===== config.mk =====
export PLATFORM = asap7
export DESIGN_NAME = mux4_rr_sequencer
export DESIGN_NICKNAME = d
export VERILOG_FILES = /design/src/rtl/mux4_rr_sequencer.sv
export SDC_FILE = /design/constraint.sdc
export NUM_CORES = 1
export LEC_CHECK = 0
export BUFFER_PORTS_ARGS = -buffer_cell BUFx3_ASAP7_75t_R
export CORE_UTILIZATION = 51
export CORNER = BC
export DETAILED_ROUTE_END_ITERATION = 8
export PLACE_DENSITY = 0.77
export SLEW_MARGIN = 20
export SYNTH_ARGS = -nofsm -noshare
export SYNTH_HDL_FRONTEND = slang
export SYNTH_SLANG_ARGS = --single-unit

===== constraint.sdc =====
# times in ps, capacitances in fF
create_clock -name clock -period 230 [get_ports clock]
set_input_delay 23 -clock clock [delete_from_list [all_inputs] [get_ports clock]]
set_output_delay 23 -clock clock [all_outputs]
set_load 3 [all_outputs]

===== src/rtl/mux4_rr_sequencer.sv =====
// rtl/mux4_rr_sequencer.sv - round-robin select sequencer for a 4-input registered mux stage
module mux4_rr_sequencer #(
  parameter int BURST = 2,
  parameter int CNT_W = 4
) (
  input  logic       clock,
  input  logic       reset,
  input  logic [3:0] req,
  input  logic       out_ready,
  output logic [1:0] select,
  output logic [3:0] grant,
  output logic       out_valid,
  output logic       busy
);

  localparam logic [CNT_W-1:0] BURST_LAST = CNT_W'(BURST - 1);

  logic [1:0]       sel_q, sel_d;
  logic [3:0]       gnt_q, gnt_d;
  logic             vld_q, vld_d;
  logic [CNT_W-1:0] burst_cnt, burst_d;

  logic             advance;
  logic             cont;
  logic             found;
  logic [1:0]       hit;
  logic [1:0]       idx;

  // A held beat blocks progress only while the downstream is not taking it.
  assign advance   = !vld_q || out_ready;
  assign grant     = advance ? gnt_q : 4'b0000;
  assign select    = sel_q;
  assign out_valid = vld_q;
  assign busy      = (|gnt_q) || vld_q;

  // Round-robin search starting one past the current select, wrapping back to it last.
  always_comb begin
    found = 1'b0;
    hit   = sel_q;
    idx   = sel_q;
    for (int k = 1; k <= 4; k++) begin
      idx = sel_q + 2'(k);
      if (!found && req[idx]) begin
        found = 1'b1;
        hit   = idx;
      end
    end
  end

  // Next-state: continue the current burst, rotate to the next requester, or go quiet.
  always_comb begin
    sel_d   = sel_q;
    gnt_d   = gnt_q;
    vld_d   = vld_q;
    burst_d = burst_cnt;
    cont    = (|gnt_q) && req[sel_q] && (burst_cnt < BURST_LAST);
    if (advance) begin
      vld_d = |gnt_q;
      if (cont) begin
        burst_d = burst_cnt + CNT_W'(1);
      end else if (found) begin
        sel_d   = hit;
        gnt_d   = 4'b0001 << hit;
        burst_d = '0;
      end else begin
        gnt_d   = 4'b0000;
        burst_d = '0;
      end
    end
  end

  // State registers; reset discards any in-flight beat immediately.
  always_ff @(posedge clock or negedge reset) begin
    if (!reset) begin
      sel_q     <= 2'd0;
      gnt_q     <= 4'b0000;
      vld_q     <= 1'b0;
      burst_cnt <= '0;
    end else begin
      sel_q     <= sel_d;
      gnt_q     <= gnt_d;
      vld_q     <= vld_d;
      burst_cnt <= burst_d;
    end
  end

endmodule


Word-level counts from Yosys, hierarchy flattened:

Cells that the tools add are included.

* register bits: 11
* bits in latches: 0
* bits in writable memories: 0
* bits in read-only memories: 0
* input port bits: 7
* output and inout port bits: 8
* logic and storage cells: 48
* memories: 0

* add/subtract/negate cells: 4
* $mul: 0
* div/mod/pow operators: 0
* magnitude comparators: 5
* equal/unequal tests: 0
* shift-type cells: 1
* muxes and demuxes: 19
* bitwise gates (word level): 1
* reduce and logical (&&, ||, !) cells: 14

Operators with widths (count)
* 2-bit by 3-bit less-than comparator with 1-bit output (second input constant): 4
* 4-bit two-way mux: 3
* 1-bit binary-select mux with 2-bit select: 4
* 1-bit two-way mux: 8
* 2-bit two-way mux: 4
* 1-bit logical AND: 5
* 2-bit adder (second input constant): 2
* 4-bit by 1-bit adder with 4-bit output (second input constant): 1
* 1-bit logical NOT: 4
* 4-bit by 1-bit less-than comparator with 1-bit output (second input constant): 1
* 4-bit OR reduction: 1
* 1-bit by 2-bit << shifter with 4-bit output (first input constant): 1
* 3-bit AND reduction: 1
* 2-bit by 1-bit adder with 2-bit output (second input constant): 1
* 1-bit logical OR: 2
* 2-bit AND reduction: 1
* 1-bit NOT: 1

Depth between registers and ports, before layout:

Gate-level depths: netlist of run 1.

* word-level depth: 15
* mapped depth: 6
* gate-level depth less buffers: 5

Worst setup path before layout of run 1:

No wires, ideal clock.

* path type: flip-flop to flip-flop
* from: reg vld_q, in the netlist out_valid
* to: reg sel_q[1], in the netlist select[1]
* setup time: 14.7 ps
* data arrival time: 166.8 ps
* required time: 215.3 ps
* setup slack: 48.6 ps
* stages on the path, launching flop included: 6
* path buffers: 0
* period minus slack after synthesis: 181.4 ps
* cells stage by stage: DFFASRHQNx1 -> OR2x6 -> OA211x2 -> OR3x2 -> NAND2x1 -> OA21x2

* longest elaborated chain between the ends: 3

RTL lines
* start, declared: RTL line 20 `logic vld_q, vld_d;`
* start signal, assigned: RTL line 82 `vld_q <= vld_d;`
* 1-bit logical NOT: RTL line 30 `assign advance = !vld_q || out_ready;`
* 1-bit logical OR: RTL line 30
* 3-bit AND reduction (no source line)
* end signal, assigned: RTL line 80 `sel_q <= sel_d;`
* end, declared: RTL line 18 `logic [1:0] sel_q, sel_d;`

Every way passes these cells.
A chain may end at the register's enable or synchronous reset.

Final worst setup path of run 1:

* from: reg sel_q[1], in the netlist select[1]
* to: reg sel_q[1], in the netlist select[1]

* longest elaborated chain between the ends: 14
* elaborated cells between the ends (all ways): 29
* those cells by class: 3 x add/sub; 16 x mux; 1 x bitwise; 9 x reduce/logical

RTL lines
* 2-bit by 1-bit adder with 2-bit output: RTL line 42 `idx = sel_q + 2'(k);`
* 1-bit binary-select mux with 2-bit select: RTL line 43 `if (!found && req[idx]) begin`
* 1-bit two-way mux (not written as such): RTL line 43
* 1-bit two-way mux: RTL line 43
* 1-bit logical NOT: RTL line 43
* 1-bit logical AND: RTL line 43
* 1-bit two-way mux: RTL line 43
* 1-bit logical NOT: RTL line 43
* 1-bit logical AND: RTL line 43
* 1-bit two-way mux: RTL line 43
* 1-bit logical NOT: RTL line 43
* 1-bit logical AND: RTL line 43
* 1-bit two-way mux: RTL line 43
* 3-bit AND reduction (no source line)

Parallel ways exist; a longest one is shown, timed or not. The select of a mux whose other input is x is not followed.

==> reports/results.txt, run 1 <==
Least-Margin Pin Slew -> 62.2 ps
drt first-iter violations -> 9
Non-Filler Instances -> 115
die height -> 6.02 µm
Final Power -> 0.411 mW
Avg Cell Area, Syn -> 0.128 µm²
TritonCTS Sinks -> 8
most common cell in the synthesized netlist -> INVx1
asr flop ratio synth -> 100%
core box area -> 14.9 µm²
Max Cap Viol -> 0
Layout Skew -> 1.43 ps
relative slew slack -> 80.6%
global-route wire length before repair -> 243 µm
Finished Core Util -> 70.9%
min Tclk post-route -> 196 ps
RSZ-0062 raised after global routing -> no
count of cell types in the netlist -> 20
Ports -> 15
yosys warns -> 1
DR vias -> 665
final worst slack -> 34.5 ps
Critical Path AT -> 211 ps
DRC viols -> 0
endpoint type of the worst setup path -> flop
Synth area leader -> DFFASRHQNx1
Post-Syn Area -> 8.22 µm²
Overflow after GRT -> 0
later-pin clock latency in the skew report -> 27 ps
clk root buf -> BUFx2
Layout area overhead -> 28.5%
Critical Path Start Type -> flop
Max IR drop VDD -> 8000 µV
HPWL after DPL -> 121 µm
Total Die Area -> 36.2 µm²
die width -> 6.02 µm
share of cells above drive strength 1 -> 42.5%
antenna cells -> 0
ANT nets after route -> 0
Seq/Total Area, Yosys -> 36.9%
WL final -> 147 µm
Mapped Cells -> 64
pin count of the biggest net entering global routing -> 11
CTS buffer count -> 3
ys flop type -> DFFASRHQNx1
Crit path required time -> 245 ps
Max Fclk -> 5.11 GHz
FF+latch count, synth -> 8
Filler cells -> 92
Worst-path clk slew -> 12 ps
Area contributors post-synth -> DFFASRHQNx1, AND2x2, NAND2x1
Initial Utilization -> 55.2%
final routed wire length divided by cell count -> 1.28 µm
via density per instance -> 5.78
Hold Crit Class -> in2async
Clock Tree Buf Depth -> 2
FP Rows -> 14
H-tree depth -> 1
critical path class -> reg2reg
pwr dens -> 38900 nW/µm²
Leak Pwr -> 5.61 nW
GP Congestion -> 0.505
fin nets -> 96
placed cells -> 111
Sum Neg Setup Slack -> 0 ps
Final Max Slew Viols -> 0
Max FO, Critical Path -> 7
crit share post-route -> 85.0%
DP Worst Slack -> 37.4 ps
commonest cells in the netlist -> INVx1, AND2x2, DFFASRHQNx1
final hold vios -> 0
PortBufs -> 14
post-synth top area share -> 36.9%
vias in the first global route -> 591
Pre-antenna DRT Iters -> 2
outcome -> complete, no violations
Total GRT Usage -> 5.58%
TritonCTS clock tree -> done
Final Setup Violations -> 0
## placed cells by master, fill, tap and decap left out, drive strengths merged
master     count
BUF           18
INV           11
AND2           8
DFFASRHQN      8
TIEHI          8
NAND2          7
OA21           6
AO32           4
OA211          3
AOI21          2
AO22           2
AO21           2
OR3            2
OR2            1
AND4           1
NOR3           1
OR4            1
AND3           1
AOI22          1
## per-stage QoR
step                      instance area [µm²]  hold WS, ps
final                                    10.6        0.120
after global placement                   10.3         25.4
after detailed placement                 10.3         25.8
after global routing                     10.6        0.211
after CTS                                10.6        0.421
after floorplan                          8.53         6.10
## final cells by class
| class | instances | area (µm²) | area share [%] |
|---|---|---|---|
| sequential | 8 | 3.03 | 28.7 |
| multi-input combinational | 42 | 4.37 | 41.4 |
| tie | 8 | 0.350 | 3.31 |
| tap | 28 | 0.816 | 7.72 |
| timing repair buffer | 15 | 1.30 | 12.3 |
| inverter | 11 | 0.481 | 4.55 |
| clock buffer | 3 | 0.219 | 2.07 |
## layer usage
layer,global-route usage (%),wire (µm),part of all wire [%]
M6,0,0,0
M4,2.05,18,12
M3,10.3,67,46
M2,11.9,54,37
M7,0,0,0
M5,3.10,7,4.8
## worst max-delay path, stage by stage, from the launching register on
cell and delay [ps]:
DFFASRHQNx1 61, OA21x2 22, OA211x2 29, OR3x2 32
NAND2x1 17, OA21x2 19
## flip-flops by register name, indices dropped and copies added, names as in the netlist
name and flops:
gnt_q 4, burst_cnt 1, select 2, out_valid 1
## timing repair
action                                 4_1_cts  5_1_grt
endpoints found under the hold margin        8        0
hold buffers                                 1        0
setup buffers                                0        0
gates resized for setup                      0        0
## path summary, 6_finish.rpt
kind                       cells after the start         start  slack, ps      endpoint
min in group clock                             3     out_ready         17     out_valid
max in group asynchronous                      2         reset        217      gnt_q[1]
min                                            2         reset        0.1     select[0]
max reg2reg                                    5     select[1]         34     select[1]
max                                            5     select[1]         34     select[1]
min reg2reg                                    2  burst_cnt[0]         50  burst_cnt[0]
## power breakdown
group          switching (mW)  leakage, nW  internal (mW)  total (mW)
Combinational           0.123         4.56          0.137       0.260
Sequential             0.0307        0.918         0.0856       0.116
Clock                  0.0175        0.130         0.0175      0.0350
## cell families after synthesis
kind of cell | synth area share, %
DFF | 36.9
and+or+nand+nor | 25.9
buffers and inverters | 9.40
other | 0.532
AOI/OAI and AO/OA | 27.3
Power figures use the tool's default switching activity.
==> run 2: changes to the inputs <==
PLACE_DENSITY = 0.78   (was 0.77)
REMOVE_ABC_BUFFERS = 1   (was not set)
==> run 2 against run 1 <==
Hold slack better by 11 ps. Clock power down 1%. Critical path depth is the same. Die area unchanged. First-iteration DRC count is 33% lower. Non-clock buffer count is 1 higher. Via count decreased by 3.5%. Largest cell class unchanged. Sequential share of layout area shrank 0.20 points. Highest routed layer unchanged. Clock-buffer cell count did not move. Register-to-register slack is essentially flat. Routed wire length increased by 2.0%.
==> reports/results.txt, run 2 (same netlist as run 1, synthesis figures left out) <==
clock share of power -> 8.4%
Max IR drop VDD -> 9150 µV
Clock Tree Buf Depth -> 2
min Tclk post-route -> 196 ps
Worst path slowest cell -> DFFASRHQNx1
ANT nets after route -> 0
later-pin clock latency in the skew report -> 28 ps
worst path bufs/invs -> 0
final hold vios -> 0
Layout area overhead -> 29.4%
Max FO, Critical Path -> 7
share of cells above drive strength 1 -> 43.2%
fin nets -> 97
die width -> 6.02 µm
Critical Path AT -> 210 ps
Largest register FFs -> 4
switch share -> 41.4%
PortBufs -> 14
crit share post-route -> 85.0%
crit-path cells -> OA21x2 -> OA211x2 -> OR3x2 -> NAND2x1 -> OA21x2
CP dominant cell by count -> OA21x2
Logic pwr share -> 63.1%
CTS buffer count -> 3
Total Die Area -> 36.2 µm²
global-route wire length before repair -> 254 µm
Flop pwr share -> 28.5%
critical path class -> reg2reg
H-tree depth -> 1
TritonCTS Sinks -> 8
Final Setup Violations -> 0
drt first-iter violations -> 6
Critical Path Start Type -> flop
Final Max Slew Viols -> 0
Overflow after GRT -> 0
most common library cell in the layout ignoring fill and taps -> BUFx3
DP Worst Slack -> 36.7 ps
Filler cells -> 91
WL M3 -> 70 µm
via density per instance -> 5.53
max incr delay on CP -> 61 ps
Least-Margin Pin Slew -> 63.5 ps
endpoint type of the worst setup path -> flop
family with the most delay on the worst path -> compound AO/OA/AOI/OAI gates
Reg with most FFs -> gnt_q
WL final -> 150 µm
RSZ-0062 raised after global routing -> no
HPWL after DPL -> 126 µm
Initial Utilization -> 55.2%
register area -> 3.03 µm²
outcome -> complete, no violations
Worst-path clk slew -> 12 ps
Hold Crit Class -> in2async
internal power -> 0.240 mW
Ports -> 15
Max Fclk -> 5.11 GHz
Total GRT Usage -> 5.64%
switching pwr -> 0.170 mW
wl on M2 -> 55 µm
core box area -> 14.9 µm²
final worst slack -> 34.4 ps
DRC viols -> 0
clk root buf -> BUFx2
Leak Pwr -> 5.65 nW
relative slew slack -> 80.2%
WP depth -> 5
pin count of the biggest net entering global routing -> 11
final routed wire length divided by cell count -> 1.29 µm
die height -> 6.02 µm
pwr dens -> 38500 nW/µm²
antenna cells -> 0
DR vias -> 642
FP Rows -> 14
Worst Reg-to-Reg Cells -> 5
TritonCTS clock tree -> done
most frequent cells in the layout -> BUFx3, INVx1, AND2x2, DFFASRHQNx1, TIEHIx1
r2r setup slk -> 34 ps
M4 WL -> 12 µm
Layout Skew -> 1.95 ps
Sum Neg Setup Slack -> 0 ps
Multi-input gate area -> 4.37 µm²
Crit path required time -> 244 ps
vias in the first global route -> 637
Max Cap Viol -> 0
Pre-antenna DRT Iters -> 3
GP Congestion -> 0.518
-- run 2: layout make-up --
| type | instances | share of cell area [%] |
|---|---|---|
| Sequential cell | 8 | 28.5 |
| Timing Repair Buffer | 16 | 12.9 |
| Inverter | 11 | 4.52 |
| Multi-Input combinational cell | 42 | 41.1 |
| Tie cell | 8 | 3.29 |
| Clock buffer | 3 | 2.05 |
| Tap cell | 28 | 7.67 |
-- run 2: repair_timing --
item,4_1_cts,5_1_grt
hold buffers,1,1
resized for setup,0,0
hold endpoints to repair,8,1
setup buffers,0,0
-- run 2: path summary, 6_finish.rpt --
| check | start | to |
|---|---|---|
| max reg2reg | select[1] | select[1] |
| min | reset | gnt_q[0] |
| max | select[1] | select[1] |
| max in group asynchronous | reset | out_valid |
| min reg2reg | gnt_q[3] | gnt_q[3] |
| min in group clock | out_ready | out_valid |
-- run 2: tightest hold or removal path: stages --
cell	delay, ps
BUFx2	10
BUFx2	11
BUFx3	17
-- run 2: per-layer routing --
layer	part of all wire [%]	vias to the layer above	track usage [%]
M5	7.3	0	2.85
M4	8.0	11	2.41
M6	0	0	0
M2	37	339	11.7
M7	0	-	0
M1	-	260	-
M3	47	32	10.8
-- run 2: power groups by stage --
stage | clock (mW) | sequential, mW | combinational, mW
final | 0.0345 | 0.117 | 0.259
after global routing | 0.0364 | 0.119 | 0.270
after CTS | 0.0344 | 0.117 | 0.259
after detailed placement | 0 | 0.118 | 0.258
after global placement | 0 | 0.117 | 0.257
after floorplan | 0 | 0.114 | 0.208
-- run 2: stage by stage --
step                      utilization (%)  total power, mW  area (µm²)  hold slack, ps  std cells
after floorplan                         -            0.321        8.24            6.10         69
after global placement               69.0            0.375        10.3            24.7        111
after global routing                 71.4            0.425        10.6            11.9        116
after detailed placement             69.0            0.376        10.3            24.6        111
after CTS                            70.9            0.411        10.6          0.0468        115
final                                71.4            0.410        10.6            11.2        116
==> run 3: changes to the inputs <==
==> constraint.sdc (replaced) <==
# times in ps, capacitances in fF
create_clock -name clock -period 230 [get_ports clock]
set_input_delay 11.5 -clock clock [delete_from_list [all_inputs] [get_ports clock]]
set_output_delay 11.5 -clock clock [all_outputs]
set_load 3 [all_outputs]
==> run 3 against run 2 <==
Cell area is the same. Combinational power is essentially flat. Clock-buffer cell count is the same. Critical path depth is the same. Core utilization is the same. Critical endpoint unchanged.
==> reports/results.txt, run 3 (same netlist as run 1, synthesis figures left out) <==
outcome -> complete, no violations
vias in the first global route -> 645
Critical Path AT -> 210 ps
DR vias -> 661
relative slew slack -> 80.1%
Final Power -> 0.410 mW
FP Rows -> 14
Pre-antenna DRT Iters -> 2
Worst-path clk slew -> 12 ps
Ports -> 15
later-pin clock latency in the skew report -> 27 ps
DRC viols -> 0
via density per instance -> 5.70
fin nets -> 97
Max Cap Viol -> 0
final hold vios -> 0
die width -> 6.02 µm
most common library cell in the layout ignoring fill and taps -> BUFx3
Least-Margin Pin Slew -> 63.6 ps
die height -> 6.02 µm
critical path class -> reg2reg
Finished Core Util -> 71.4%
GP Congestion -> 0.518
Leak Pwr -> 5.65 nW
Non-Filler Instances -> 116
drt first-iter violations -> 4
Initial Utilization -> 55.2%
endpoint type of the worst setup path -> flop
Overflow after GRT -> 0
register area -> 3.03 µm²
pin count of the biggest net entering global routing -> 11
Worst Reg-to-Reg Cells -> 5
Critical Path Start Type -> flop
placed cells -> 111
Multi-input gate area -> 4.37 µm²
ANT nets after route -> 0
core box area -> 14.9 µm²
crit share post-route -> 85.2%
Final Setup Violations -> 0
pwr dens -> 38500 nW/µm²
Hold Crit Class -> in2async
final routed wire length divided by cell count -> 1.28 µm
Post-CTS Setup Repair Bufs -> 0
Layout Skew -> 2.03 ps
Final Max Slew Viols -> 0
most frequent cells in the layout -> BUFx3, INVx1, AND2x2, DFFASRHQNx1, TIEHIx1
min Tclk post-route -> 196 ps
Clock Tree Buf Depth -> 2
HPWL after DPL -> 126 µm
Layout area overhead -> 29.4%
Filler cells -> 91
TritonCTS Sinks -> 8
PortBufs -> 14
H-tree depth -> 1
clk root buf -> BUFx2
Max Fclk -> 5.11 GHz
Total Die Area -> 36.2 µm²
Reg with most FFs -> gnt_q
Max IR drop VDD -> 9170 µV
Resize count post-CTS -> 0
post-route cell area -> 10.6 µm²
RSZ-0062 raised after global routing -> no
Largest register FFs -> 4
WL final -> 149 µm
area of placed instances -> 10.3 µm²
Max FO, Critical Path -> 7
reg2reg end -> select[1]
Critical R2R Launch -> select[1]
antenna cells -> 0
r2r setup slk -> 34 ps
TritonCTS clock tree -> done
Sum Neg Setup Slack -> 0 ps
Total GRT Usage -> 5.67%
share of cells above drive strength 1 -> 43.2%
Crit path required time -> 244 ps
CTS buffer count -> 3
global-route wire length before repair -> 257 µm
[run 3: cell counts in the layout (fill, tap and decap cells not counted)]
Identical to the previous run, type by type.
[run 3: routing by layer]
layer	track usage, %	vias up	wire length (µm)
M1	-	260	-
M2	11.4	351	55
M3	11.1	39	69
M4	2.41	11	14
M5	2.85	0	10
M6	0	0	0
M7	0	-	0
[run 3: worst max-delay path, stage by stage (launching register included)]
cell and delay, ps:
DFFASRHQNx1 62, OA21x2 23, OA211x2 29, OR3x2 32, NAND2x1 16, OA21x2 19
[run 3: metrics by stage]
step,hold slack [ps],worst slack [ps]
2_1_floorplan,-5.40,45.3
3_3_place_gp,13.2,37.7
3_5_place_dp,13.1,36.7
4_1_cts,2.15,35.6
5_1_grt,3.06,30.0
6_report,1.90,34.1
[run 3: final cells by class]
type	instances	share of cell area, %
multi-input combinational	42	41.1
tie	8	3.29
timing repair buffer	16	12.9
clock buffer	3	2.05
tap	28	7.67
inverter	11	4.52
sequential	8	28.5
[run 3: power by group]
part | internal (mW) | switching [mW]
clock | 0.0174 | 0.0167
combinational | 0.137 | 0.121
sequential | 0.0856 | 0.0315
total | 0.240 | 0.170
[run 3: worst max path at each step]
stage | to | startpoint | cells after the start
3_5_place_dp | select[1] | select[1] | 5
5_1_grt | select[1] | select[1] | 5
2_1_floorplan | select[1] | select[1] | 5
3_3_place_gp | select[1] | select[1] | 5
6_report | select[1] | select[1] | 5
4_1_cts | select[1] | select[1] | 5
[run 3: what timing repair did]
| action | in CTS | in global routing |
|---|---|---|
| hold endpoints to repair | 8 | 0 |
| endpoints found under the setup margin | 0 | 0 |
| hold buffers | 2 | 0 |
